<file path="src/rtl/dpram_adapter_pkg.sv">
// -----------------------------------------------------------------------------
// dpram_adapter_pkg
// Shared types for the dual-port RAM request adapter and its response FIFO.
//   WORD_BYTES  : bytes per RAM word (byte address -> word address shift)
//   rsp_entry_t : one queued response {rdata, err}
//   inflight_t  : response owed for the request accepted in the previous cycle
// -----------------------------------------------------------------------------
package dpram_adapter_pkg;

    localparam int unsigned WORD_BYTES = 4;

    typedef struct packed {
        logic [31:0] rdata;
        logic        err;
    } rsp_entry_t;

    typedef struct packed {
        logic valid;
        logic is_read;
        logic err;
    } inflight_t;

endpackage

</file>
<file path="src/rtl/dpram_rsp_fifo.sv">
// -----------------------------------------------------------------------------
// dpram_rsp_fifo
// Synchronous Depth x rsp_entry_t FIFO holding responses the requester has
// not yet taken.
//   clk_i, rst_ni : clock, asynchronous active-low reset (pointers/count)
//   push_i/data_i : write one entry at the tail
//   pop_i/data_o  : data_o is the head; pop_i removes it
//   count_o       : number of stored entries
//   empty_o/full_o: status flags
// -----------------------------------------------------------------------------
module dpram_rsp_fifo
    import dpram_adapter_pkg::*;
#(
    parameter  int unsigned Depth = 2,
    localparam int unsigned PtrW  = (Depth > 1) ? $clog2(Depth) : 1,
    localparam int unsigned CntW  = $clog2(Depth + 1)
) (
    input  logic            clk_i,
    input  logic            rst_ni,
    input  logic            push_i,
    input  rsp_entry_t      data_i,
    input  logic            pop_i,
    output rsp_entry_t      data_o,
    output logic [CntW-1:0] count_o,
    output logic            empty_o,
    output logic            full_o
);

    rsp_entry_t       r_mem [Depth];
    logic [PtrW-1:0]  r_wr_ptr;
    logic [PtrW-1:0]  r_rd_ptr;
    logic [CntW-1:0]  r_count;

    // Entry storage carries no reset; only pointers and count define validity.
    always_ff @(posedge clk_i) begin
        if (push_i) begin
            r_mem[r_wr_ptr] <= data_i;
        end
    end

    always_ff @(posedge clk_i or negedge rst_ni) begin
        if (!rst_ni) begin
            r_wr_ptr <= '0;
            r_rd_ptr <= '0;
            r_count  <= '0;
        end else begin
            if (push_i) begin
                r_wr_ptr <= (r_wr_ptr == PtrW'(Depth - 1)) ? '0 : r_wr_ptr + 1'b1;
            end
            if (pop_i) begin
                r_rd_ptr <= (r_rd_ptr == PtrW'(Depth - 1)) ? '0 : r_rd_ptr + 1'b1;
            end
            case ({push_i, pop_i})
                2'b10:   r_count <= r_count + 1'b1;
                2'b01:   r_count <= r_count - 1'b1;
                default: r_count <= r_count;
            endcase
        end
    end

    assign data_o  = r_mem[r_rd_ptr];
    assign count_o = r_count;
    assign empty_o = (r_count == '0);
    assign full_o  = (r_count == CntW'(Depth));

endmodule

</file>
<file path="src/rtl/dpram_req_adapter.sv">
// -----------------------------------------------------------------------------
// dpram_req_adapter
// Valid/ready request/response front end for one port of the 32-bit dual-port
// RAM. Byte addresses become word addresses; the registered RAM read data is
// returned one cycle after accept, either bypassed straight to the requester
// or parked in a small response FIFO when the requester back-pressures.
//   clk_i, rst_ni                : clock, asynchronous active-low reset
//   req_valid_i/req_ready_o      : request handshake
//   req_addr_i/we/wdata/be       : byte address, write flag, data, byte enables
//   rsp_valid_o/rsp_ready_i      : response handshake (one per request, in order)
//   rsp_rdata_o/rsp_err_o        : read data (0 for writes/errors), error flag
//   mem_addr/din/be/wren/rden_o  : RAM port controls, combinational from request
//   mem_dout_i                   : RAM read data, valid the cycle after rden
// Build option: define DPRAM_ADAPTER_RANGE_CHECK_EN to flag out-of-range or
// misaligned addresses as error responses that do not touch the RAM.
// -----------------------------------------------------------------------------
module dpram_req_adapter
    import dpram_adapter_pkg::*;
#(
    parameter  int unsigned DataWidth     = 32,
    parameter  int unsigned Depth         = 1024,
    parameter  int unsigned AddrWidth     = $clog2(Depth),
    parameter  int unsigned ByteAddrWidth = 32,
    parameter  int unsigned RspDepth      = 2,
    localparam int unsigned CntW          = $clog2(RspDepth + 1)
) (
    input  logic                     clk_i,
    input  logic                     rst_ni,
    input  logic                     req_valid_i,
    output logic                     req_ready_o,
    input  logic [ByteAddrWidth-1:0] req_addr_i,
    input  logic                     req_we_i,
    input  logic [DataWidth-1:0]     req_wdata_i,
    input  logic [DataWidth/8-1:0]   req_be_i,
    output logic                     rsp_valid_o,
    input  logic                     rsp_ready_i,
    output logic [DataWidth-1:0]     rsp_rdata_o,
    output logic                     rsp_err_o,
    output logic [AddrWidth-1:0]     mem_addr_o,
    output logic [DataWidth-1:0]     mem_din_o,
    output logic [DataWidth/8-1:0]   mem_be_o,
    output logic                     mem_wren_o,
    output logic                     mem_rden_o,
    input  logic [DataWidth-1:0]     mem_dout_i
);

    inflight_t        r_inflight;
    logic             w_accept;
    logic             w_addr_err;
    logic             w_pop;
    logic             w_fifo_push;
    logic             w_fifo_pop;
    logic             w_fifo_empty;
    logic             w_fifo_full;
    logic [CntW-1:0]  w_fifo_cnt;
    logic [CntW:0]    w_credit_used;
    rsp_entry_t       w_fifo_head;
    rsp_entry_t       w_bypass_rsp;
    rsp_entry_t       w_rsp;

`ifdef DPRAM_ADAPTER_RANGE_CHECK_EN
    // One extra bit so Depth*4 is representable even when it equals 2**ByteAddrWidth.
    localparam logic [ByteAddrWidth:0] AddrLimit = (ByteAddrWidth + 1)'(Depth * WORD_BYTES);
    assign w_addr_err = ({1'b0, req_addr_i} >= AddrLimit) || (req_addr_i[1:0] != 2'b00);
`else
    logic w_unused_addr;
    assign w_addr_err    = 1'b0;
    assign w_unused_addr = ^req_addr_i;
`endif

    // ---------------- request side ----------------
    // Slots owed after this edge = queued + in flight - leaving now; a new
    // accept may only take a slot that is guaranteed to exist.
    assign w_credit_used = {1'b0, w_fifo_cnt} + (CntW + 1)'(r_inflight.valid)
                         - (CntW + 1)'(w_pop);
    assign req_ready_o   = (w_credit_used < (CntW + 1)'(RspDepth));
    assign w_accept      = req_valid_i & req_ready_o;

    assign mem_addr_o = req_addr_i[AddrWidth+1:2];
    assign mem_din_o  = req_wdata_i;
    assign mem_be_o   = req_be_i;
    assign mem_wren_o = w_accept &  req_we_i & ~w_addr_err;
    assign mem_rden_o = w_accept & ~req_we_i & ~w_addr_err;

    always_ff @(posedge clk_i or negedge rst_ni) begin
        if (!rst_ni) begin
            r_inflight <= '0;
        end else begin
            r_inflight.valid   <= w_accept;
            r_inflight.is_read <= w_accept & ~req_we_i;
            r_inflight.err     <= w_accept & w_addr_err;
        end
    end

    // ---------------- response side ----------------
    always_comb begin
        w_bypass_rsp       = '0;
        w_bypass_rsp.err   = r_inflight.err;
        w_bypass_rsp.rdata = (r_inflight.is_read && !r_inflight.err) ? 32'(mem_dout_i) : '0;
    end

    // FIFO head has priority so order is kept; the in-flight entry goes straight
    // out only when nothing older is waiting.
    always_comb begin
        w_rsp = '0;
        if (!w_fifo_empty) begin
            w_rsp = w_fifo_head;
        end else if (r_inflight.valid) begin
            w_rsp = w_bypass_rsp;
        end
    end

    assign rsp_valid_o = ~w_fifo_empty | r_inflight.valid;
    assign rsp_rdata_o = DataWidth'(w_rsp.rdata);
    assign w_pop       = rsp_valid_o & rsp_ready_i;
    assign w_fifo_pop  = ~w_fifo_empty & rsp_ready_i;
    // mem_dout_i is not held, so any in-flight response not bypassed-and-taken
    // this cycle must be captured now.
    assign w_fifo_push = r_inflight.valid & ~(w_fifo_empty & rsp_ready_i) & ~w_fifo_full;

`ifdef DPRAM_ADAPTER_RANGE_CHECK_EN
    assign rsp_err_o = w_rsp.err;
`else
    logic w_unused_err;
    assign rsp_err_o    = 1'b0;
    assign w_unused_err = w_rsp.err;
`endif

    dpram_rsp_fifo #(
        .Depth (RspDepth)
    ) u_rsp_fifo (
        .clk_i   (clk_i),
        .rst_ni  (rst_ni),
        .push_i  (w_fifo_push),
        .data_i  (w_bypass_rsp),
        .pop_i   (w_fifo_pop),
        .data_o  (w_fifo_head),
        .count_o (w_fifo_cnt),
        .empty_o (w_fifo_empty),
        .full_o  (w_fifo_full)
    );

endmodule
</file>
<file path="config.mk">
export PLATFORM = asap7
export DESIGN_NAME = dpram_req_adapter
export DESIGN_NICKNAME = d
export VERILOG_FILES = /design/src/rtl/dpram_adapter_pkg.sv /design/src/rtl/dpram_rsp_fifo.sv /design/src/rtl/dpram_req_adapter.sv
export SDC_FILE = /design/constraint.sdc
export NUM_CORES = 1
export LEC_CHECK = 0
export ABC_AREA = 1
export BUFFER_PORTS_ARGS = -buffer_cell BUFx2_ASAP7_75t_R
export CORE_ASPECT_RATIO = 0.8
export CORE_MARGIN = 2.5
export CORE_UTILIZATION = 35
export CORNER = TC
export CTS_CLUSTER_DIAMETER = 30
export DETAILED_ROUTE_END_ITERATION = 10
export HOLD_SLACK_MARGIN = 6.0
export SLEW_MARGIN = 10
export SYNTH_ARGS = -nofsm -noshare
export SYNTH_HDL_FRONTEND = slang
export SYNTH_SLANG_ARGS = --single-unit
</file>
<file path="constraint.sdc">
# times in ps, capacitances in fF
create_clock -name clk_i -period 290 [get_ports clk_i]
set_clock_uncertainty 15 [all_clocks]
set_input_delay 29 -clock clk_i [delete_from_list [all_inputs] [get_ports clk_i]]
set_output_delay 29 -clock clk_i [all_outputs]
set_load 0.5 [all_outputs]
</file>
==> reports/results.txt <==
status: complete, but fails checks
failing checks: setup timing
R2R Setup Slk: -24 ps
Yosys cell types: 24
HPWL after DPL: 971 um
core area: 187 um^2
share of cells above drive strength 1: 48.9%
M4 wire len: 170 um
Synth Area per Inst: 0.121 um^2
gpl congestion: 0.514
Required @ worst endpoint: 326 ps
Initial Utilization: 35.8%
worst-margin pin slew: 174 ps
critical path endpoint category: flop
Synth warnings: 1
M2 usage: 11.1%
filler cell count in the final layout: 944
PortBufs: 72
commonest cells after routing, fill and taps aside: 95 x NAND2x1, 93 x BUFx2, 65 x OA21x2, 64 x DFFHQNx1, 41 x BUFx3
Max Slew Vio Count: 0
Routed WL: 1570 um
Fin Hold WS: 9.61 ps
Num CTS Buffers: 9
highest achievable clock rate: 3190 MHz
sequential share of the synthesized area: 31.3%
M3 usage: 9.07%
largest net degree at the start of global routing: 66
vias in the first global route: 4476
M4 Use GR: 3.04%
Tot GR Track Use: 4.98%
pwr/cell area: 28100 mW/mm^2
Post-Syn Instances: 552
commonest non-fill, non-tap cell in the layout: NAND2x1
vias per inst: 6.56
PnR worst setup slack: -23.8 ps
worst-skew pair later-pin latency: 63 ps
DR vias: 4897
Antenna Cells: 0
Nets: 758
Post-synth ARST share: 8.57%
global-route wire length before repair: 2280 um
final hold vios: 0
Num Clock Sinks: 70
antenna viol nets, final: 0
DRT Pass-1 Iters: 3
CTS Root Buffer Type: BUFx4
Setup violations, final: 100
Core Rows: 45
DRT iter0 DRCs: 40
Post-Syn Area: 67.0 um^2
maximum fanout along the worst path: 6
Pleak: 74.8 nW
M2 Routed Length: 651 um
# DRC: 0
routed len/inst: 2.11 um
min cycle time layout: 314 ps
DIE AREA: 356 um^2
post-route cell area: 83.8 um^2
power consumption: 0.00235 W
synthesized flop and latch total: 70
H-tree depth: 3
ys flop type: DFFHQNx1
RSZ-0062 raised after global routing: yes
Peak VDD IR: 9610 uV
die height: 17.4 um
CTS tree: built
global route total overflow: 0
# IOs: 188
global route hottest layer: M2
synth-to-layout area growth: 25.0%
period utilization: 108%
Worst Hold Class: in -> reg
Area after DPL: 70.1 um^2
DR WL M3: 701 um
Setup TNS: -1455 ps
clk slew on worst S/H paths: 21 ps
Slew HR: 45.5%
clk buf depth: 2
MaxCap Viol Count: 0
Startpoint Class: flop
WS Path Type: reg -> reg
die width: 20.5 um
WP data arrival: 350 ps
==> cell usage after synthesis, drive strengths merged (2+ instances only) <==
library cell   n  area (um^2)
NAND2         98         8.57
BUF           90         7.52
OA21          65         6.63
DFFHQN        64         18.7
INV           43         1.88
NOR2          40         3.62
AND2          34         2.97
OAI21         34         3.97
NOR3          33         5.29
AO22          32         4.20
DFFASRHQN      6         2.27
AOI21          4        0.467
AND3           2        0.175
XOR2           2        0.321
==> cells by family (layout without fill, tap and decap cells) <==
kind of cell | after synthesis | count (layout) | share of synthesized area (%)
XOR/XNOR | 2 | 2 | 0.479
buffers and inverters | 133 | 233 | 14.0
AND/OR/NAND/NOR | 208 | 208 | 30.9
flip-flops | 70 | 70 | 31.3
AO/OA/AOI/OAI | 137 | 137 | 23.2
other | 2 | 7 | 0.131
==> stage by stage <==
stage	util, %	std cells	setup slack [ps]
final	44.8	747	-23.8
after global routing	44.8	747	-34.5
after CTS	41.3	719	-22.9
after detailed placement	37.5	650	23.6
after global placement	37.5	650	24.8
after floorplan	-	557	49.9
==> registers in the layout, summed over array words and instances, names as in the netlist <==
| register | cells |
|---|---|
| u_rsp_fifo.r_mem | 64 |
| u_rsp_fifo.r_rd_ptr | 1 |
| r_inflight | 2 |
| u_rsp_fifo.r_wr_ptr | 1 |
| u_rsp_fifo.count_o | 2 |
==> worst paths after layout <==
path | start | endpoint | depth (start not counted)
setup / recovery | u_rsp_fifo.count_o[0] | u_rsp_fifo.r_mem[1][15] | 12
min in group asynchronous | rst_ni | u_rsp_fifo.r_wr_ptr | 6
hold reg to reg | u_rsp_fifo.r_mem[0][12] | u_rsp_fifo.r_mem[0][12] | 3
max in group asynchronous | rst_ni | u_rsp_fifo.r_rd_ptr | 6
setup reg to reg | u_rsp_fifo.count_o[0] | u_rsp_fifo.r_mem[1][15] | 12
hold / removal | rsp_ready_i | u_rsp_fifo.count_o[1] | 5
==> repair_timing <==
item                                    CTS  global route
cloned                                    2            11
hold endpoints to repair                 75             3
pin swaps                                 5            14
hold buffers                             44             3
endpoints found under the setup margin   35            94
setup buffers                             8            16
resized for setup                        57            80
==> report_power, final <==
part	internal [W]	switching, W	total (W)	leakage (nW)
clock	0.0000926	0.0000983	0.000191	1.86
sequential	0.000547	0.0000719	0.000619	15.5
combinational	0.000826	0.000716	0.00154	57.4
==> metal layers <==
metal,vias up,share of wire [%]
M4,98,11
M2,2625,41
M7,-,0
M6,0,0.32
M3,217,45
M5,34,2.9
M1,1923,-
==> cell type report <==
| type | count | area [um^2] | share of cell area [%] |
|---|---|---|---|
| timing repair buffer | 175 | 19.2 | 22.9 |
| clock buffer | 15 | 1.57 | 1.88 |
| tie | 7 | 0.306 | 0.365 |
| multi-input combinational | 347 | 37.1 | 44.3 |
| sequential | 70 | 20.9 | 25.0 |
| tap | 90 | 2.62 | 3.13 |
| inverter | 43 | 1.98 | 2.37 |
==> critical path, stage by stage (launching register included) <==
cell and delay [ps]:
DFFASRHQNx1 66, BUFx3 27, BUFx6f 18, NOR2x2 10
BUFx3 18, BUFx6f 16, AOI21x1 10, BUFx6f 25
BUFx6f 21, BUFx12f 18, BUFx12f 18, OA21x2 24
NOR2x1 11
Note: power is estimated with default switching activity, not from simulation.
